`src/rtl/reg_readback_tx.sv`:
```
// Parameter-memory read-back framer: fetches a requested address range byte by byte
// and presents SYNC, addr, len, data..., checksum to the UART transmitter.
module reg_readback_tx #(
    parameter int          ADDR_W    = 8,
    parameter logic [7:0]  SYNC_BYTE = 8'hA5
) (
    input  logic              clk_in,
    input  logic              reset,
    input  logic              req_valid,
    output logic              req_ready,
    input  logic [ADDR_W-1:0] req_addr,
    input  logic [7:0]        req_len,
    output logic              mem_rd_en,
    output logic [ADDR_W-1:0] mem_addr,
    input  logic [7:0]        mem_rd_data,
    output logic              tx_valid,
    output logic [7:0]        tx_data,
    input  logic              tx_ready,
    output logic              busy
);

    typedef enum logic [2:0] {
        IDLE      = 3'd0,
        SEND_SYNC = 3'd1,
        SEND_ADDR = 3'd2,
        SEND_LEN  = 3'd3,
        FETCH     = 3'd4,
        WAIT_RD   = 3'd5,
        SEND_DATA = 3'd6,
        SEND_CSUM = 3'd7
    } state_t;

    state_t            state_q, state_d;
    logic              req_ready_q, req_ready_d;
    logic              busy_q, busy_d;
    logic              tx_valid_q, tx_valid_d;
    logic [7:0]        tx_data_q, tx_data_d;
    logic              mem_rd_en_q, mem_rd_en_d;
    logic [ADDR_W-1:0] mem_addr_q, mem_addr_d;
    logic [ADDR_W-1:0] addr_cnt_q, addr_cnt_d;
    logic [7:0]        rem_q, rem_d;
    logic [7:0]        csum_q, csum_d;
    logic              xfer_s;

    // Next-state and next-output logic; every output is registered from its _d value.
    always_comb begin
        state_d     = state_q;
        req_ready_d = 1'b0;
        busy_d      = busy_q;
        tx_valid_d  = tx_valid_q;
        tx_data_d   = tx_data_q;
        mem_rd_en_d = 1'b0;
        mem_addr_d  = mem_addr_q;
        addr_cnt_d  = addr_cnt_q;
        rem_d       = rem_q;
        csum_d      = csum_q;
        xfer_s      = tx_valid_q & tx_ready;

        case (state_q)
            IDLE: begin
                if (req_valid && req_ready_q) begin
                    state_d    = SEND_SYNC;
                    busy_d     = 1'b1;
                    tx_valid_d = 1'b1;
                    tx_data_d  = SYNC_BYTE;
                    addr_cnt_d = req_addr;
                    rem_d      = req_len;
                    csum_d     = 8'h00;
                end else begin
                    req_ready_d = 1'b1;
                    busy_d      = 1'b0;
                    tx_valid_d  = 1'b0;
                end
            end
            SEND_SYNC: begin
                if (xfer_s) begin
                    state_d   = SEND_ADDR;
                    tx_data_d = 8'(addr_cnt_q);
                    csum_d    = csum_q + 8'(addr_cnt_q);
                end else begin
                    state_d = state_q;
                end
            end
            SEND_ADDR: begin
                if (xfer_s) begin
                    state_d   = SEND_LEN;
                    tx_data_d = rem_q;
                    csum_d    = csum_q + rem_q;
                end else begin
                    state_d = state_q;
                end
            end
            SEND_LEN, SEND_DATA: begin
                // rem_q already counts down the byte just offered, so zero means no fetch left
                if (xfer_s) begin
                    if (rem_q == 8'd0) begin
                        state_d   = SEND_CSUM;
                        tx_data_d = csum_q;
                    end else begin
                        state_d     = FETCH;
                        tx_valid_d  = 1'b0;
                        mem_rd_en_d = 1'b1;
                        mem_addr_d  = addr_cnt_q;
                    end
                end else begin
                    state_d = state_q;
                end
            end
            FETCH: begin
                state_d    = WAIT_RD;
                addr_cnt_d = addr_cnt_q + ADDR_W'(1);
            end
            WAIT_RD: begin
                state_d    = SEND_DATA;
                tx_valid_d = 1'b1;
                tx_data_d  = mem_rd_data;
                csum_d     = csum_q + mem_rd_data;
                rem_d      = rem_q - 8'd1;
            end
            SEND_CSUM: begin
                if (xfer_s) begin
                    state_d     = IDLE;
                    tx_valid_d  = 1'b0;
                    busy_d      = 1'b0;
                    req_ready_d = 1'b1;
                end else begin
                    state_d = state_q;
                end
            end
            default: begin
                state_d    = IDLE;
                busy_d     = 1'b0;
                tx_valid_d = 1'b0;
            end
        endcase
    end

    // State and output registers; reset abandons any frame in flight.
    always_ff @(posedge clk_in) begin
        if (reset) begin
            state_q     <= IDLE;
            req_ready_q <= 1'b0;
            busy_q      <= 1'b0;
            tx_valid_q  <= 1'b0;
            tx_data_q   <= 8'h00;
            mem_rd_en_q <= 1'b0;
            mem_addr_q  <= '0;
            addr_cnt_q  <= '0;
            rem_q       <= 8'h00;
            csum_q      <= 8'h00;
        end else begin
            state_q     <= state_d;
            req_ready_q <= req_ready_d;
            busy_q      <= busy_d;
            tx_valid_q  <= tx_valid_d;
            tx_data_q   <= tx_data_d;
            mem_rd_en_q <= mem_rd_en_d;
            mem_addr_q  <= mem_addr_d;
            addr_cnt_q  <= addr_cnt_d;
            rem_q       <= rem_d;
            csum_q      <= csum_d;
        end
    end

    assign req_ready = req_ready_q;
    assign busy      = busy_q;
    assign tx_valid  = tx_valid_q;
    assign tx_data   = tx_data_q;
    assign mem_rd_en = mem_rd_en_q;
    assign mem_addr  = mem_addr_q;

endmodule

```
`config.mk`:
```
export PLATFORM = asap7
export DESIGN_NAME = reg_readback_tx
export DESIGN_NICKNAME = d
export VERILOG_FILES = /design/src/rtl/reg_readback_tx.sv
export SDC_FILE = /design/constraint.sdc
export NUM_CORES = 1
export LEC_CHECK = 0
export BUFFER_PORTS_ARGS = -buffer_cell BUFx2_ASAP7_75t_R
export CORE_MARGIN = 1.5
export CORE_UTILIZATION = 35
export CORNER = BC
export DETAILED_ROUTE_END_ITERATION = 12
export PLACE_DENSITY = 0.57
export SETUP_SLACK_MARGIN = 30.0
export SLEW_MARGIN = 20
export SYNTH_ARGS = -nofsm -noshare
export SYNTH_HDL_FRONTEND = slang
export SYNTH_SLANG_ARGS = --single-unit
```
`constraint.sdc`:
```
# times in ps, capacitances in fF
create_clock -name clk_in -period 350 [get_ports clk_in]
set_input_delay 17.5 -clock clk_in [delete_from_list [all_inputs] [get_ports clk_in]]
set_output_delay 17.5 -clock clk_in [all_outputs]
set_load 10 [all_outputs]
```
==> flow_metrics.tcl <==
set metrics [dict create \
    clk_latency_ps 45 \
    nets 533 \
    tightest_slew_ps 114 \
    clkTransAtPathRegs_ps 20 \
    reg2reg_depth 15 \
    avgRoutedWirePerCell_um 2.15 \
    drt-total-wl_um 1270 \
    vias 4277 \
    hold_viol 0 \
    clockBufferDepth 2 \
    busiest_layer "M2" \
    final_common_cell "INVx1" \
    die_area_um2 228 \
    p_clk_frac 0.231 \
    synth_area_um2 51.2 \
    cp-start-kind "flop" \
    cellLeakagePower_nw 40.6 \
    ios 48 \
    final_antenna_net_count 0 \
    netlist_instances 436 \
    final_cell_mix "INVx1, BUFx2, DFFHQNx1, NAND2x1, BUFx3" \
    hp-class "input port to flop" \
    placement_rows 44 \
    via_per_inst 7.21 \
    gp_congestion 0.583 \
    period_minus_slack_ps 319 \
    slew_violations 0 \
    grtUsagem4 0.0217 \
    root_buffer "BUFx4" \
    critical_path_arrival_ps 358 \
    area_growth_pct 16.8 \
    instances_no_fill 593 \
    drive_above_1_share 0.406 \
    portBuffers 47 \
    setup_viol 0 \
    grt_max_degree 28 \
    intPower_mw 0.367 \
    cts-buffers-inserted 5 \
    grt_pass1_wl_um 1970 \
    synth_nets 465 \
    power_density_nw_per_um2 9510 \
    dr_wl_m4_um 120 \
    syn_area_per_cell_um2 0.118 \
    fin_crit_sh 0.912 \
    pwr-share-seq 0.418 \
    num_antenna_cells 0 \
    grt_pass1_vias 3919 \
    placed_cells 560 \
    seq_area_frac_synth 0.268 \
    dp_hpwl_um 978 \
    rsz0062_at_grt "true" \
    grt_usage 0.0678 \
    worstPathMaxFanout 4 \
    wl_m3_um 580 \
    m2_length_um 522 \
    cts_max_level 2 \
    drc 0 \
    start_util 0.358 \
    max_clock_freq_ghz 3.13 \
    worstSetupEndpointType "flop" \
    grt_use_m2 0.160 \
    hold_depth 2 \
    cts.sinks 47 \
    ys_types 42 \
    finClkSkew_ps 2.55 \
    final_core_util 0.418 \
    die_h_um 15.1 \
    tns_ps 0 \
    die_width_um 15.1 \
    cts_tree "done" \
    first_iter_violations 136 \
    rrSetupSlack_ps 31 \
    p_sw_frac 0.354 \
    max_cap_violations 0 \
    grt_remaining_overflow 0 \
    ys_ff_latch 47 \
    p_sw_mw 0.201 \
    pwr-share-comb 0.352 \
    yosysWarnings 1 \
    dr.pass1.iters 4 \
    vdd_drop_max_v 0.00240 \
    status "finished clean" \
    core_area_um2 143 \
    slew_headroom 0.644 \
    use_m3 0.128 \
    critical_path_required_ps 388 \
    critPathKind "flop to flop" \
]
-- worst paths after layout --
check	startpoint	endpoint
worst min register to register	tx_data[7]	tx_data[7]
worst max register to register	state_q[0]	csum_q[6]
worst min-delay path	reset	rem_q[1]
worst max-delay path	state_q[0]	csum_q[6]
-- area by class of cell --
type	count	area (µm²)
flip-flops and latches	47	13.7
inverters	65	2.95
repair buffers	92	7.46
multi-input cells	293	32.2
clock inverters	2	0.175
fillers	722	83.2
clock buffers	6	0.744
well taps	88	2.57
-- flip-flops by register name, indices dropped and copies added, names as in the netlist --
signal,count
csum_q,8
req_ready,1
rem_q,8
mem_addr,8
busy,1
addr_cnt_q,8
tx_valid,1
state_q,3
mem_rd_en,1
tx_data,8
-- cell usage after synthesis, drive strengths merged --
master / instances / area share
INV: 65 / 0.056
DFFHQN: 47 / 0.27
NAND2: 40 / 0.069
BUF: 31 / 0.049
OA21: 26 / 0.052
AO21: 23 / 0.039
OA211: 21 / 0.048
AND2: 19 / 0.032
NOR2: 17 / 0.030
OR3: 17 / 0.029
AOI21: 14 / 0.032
AO221: 13 / 0.037
AND3: 12 / 0.020
AO32: 11 / 0.025
OR2: 10 / 0.017
AND4: 9 / 0.018
OA222: 9 / 0.031
OR4: 7 / 0.014
OAI21: 6 / 0.014
OAI22: 6 / 0.017
XNOR2: 5 / 0.016
AO22: 4 / 0.010
MAJ: 4 / 0.010
AOI211: 3 / 0.010
AOI22: 3 / 0.0085
AND5: 2 / 0.0046
NAND3: 2 / 0.0063
NOR3: 2 / 0.0063
OA31: 2 / 0.0085
OA33: 2 / 0.0057
AO222: 1 / 0.0034
AO31: 1 / 0.0046
AOI221: 1 / 0.0040
FA: 1 / 0.0040
-- metrics by stage --
step / instance area [µm²] / hold WS, ps / worst slack, ps / power, mW
after floorplan: 51.4 / 21.2 / 22.2 / 0.405
after global placement: 56.7 / 35.2 / 7.05 / 0.436
after detailed placement: 56.7 / 35.0 / 2.21 / 0.436
after CTS: 59.3 / 0.0666 / 30.6 / 0.570
after global routing: 59.8 / 1.41 / 25.6 / 0.586
final: 59.8 / 1.94 / 30.7 / 0.569
-- routing by layer --
layer	vias to the layer above	part of all wire
M7	-	0
M5	0	0.038
M4	39	0.094
M1	1690	-
M6	0	0
M3	260	0.46
M2	2288	0.41
-- critical path: stages, from the launching register on --
cell and delay, ps:
DFFHQNx2 49, BUFx6f 18, OA211x2 25, AO221x1 26, NOR2x1 11, AND2x2 17, FAx1 16, INVx1 14
AND3x1 23, AOI22x1 7, OA211x2 29, AO221x1 23, AO21x1 18, BUFx3 15, AOI21x1 8, OR4x1 13
-- cell families after synthesis --
kind of cell             synth area share
AND/OR/NAND/NOR                     0.248
XOR/XNOR                           0.0159
buffers and inverters               0.105
AO/OA/AOI/OAI                       0.349
flip-flops                          0.268
adder cells (fa/ha/maj)            0.0142
-- power groups by stage --
| stage | Clock [mW] | Sequential [mW] | Combinational (mW) |
|---|---|---|---|
| 6_report | 0.131 | 0.238 | 0.200 |
| 5_1_grt | 0.139 | 0.239 | 0.208 |
| 4_1_cts | 0.133 | 0.237 | 0.199 |
| 3_5_place_dp | 0 | 0.246 | 0.190 |
| 3_3_place_gp | 0 | 0.246 | 0.190 |
| 2_1_floorplan | 0 | 0.239 | 0.167 |
-- what timing repair did --
action                                 4_1_cts  5_1_grt
resized for setup                            5        1
setup buffers                                9        3
pin swaps                                   10        7
gates cloned                                 0        0
endpoints found under the hold margin        9        3
hold buffers                                10        3
setup endpoints to repair                    2        1
No activity file was read; power rests on OpenSTA's default activity.
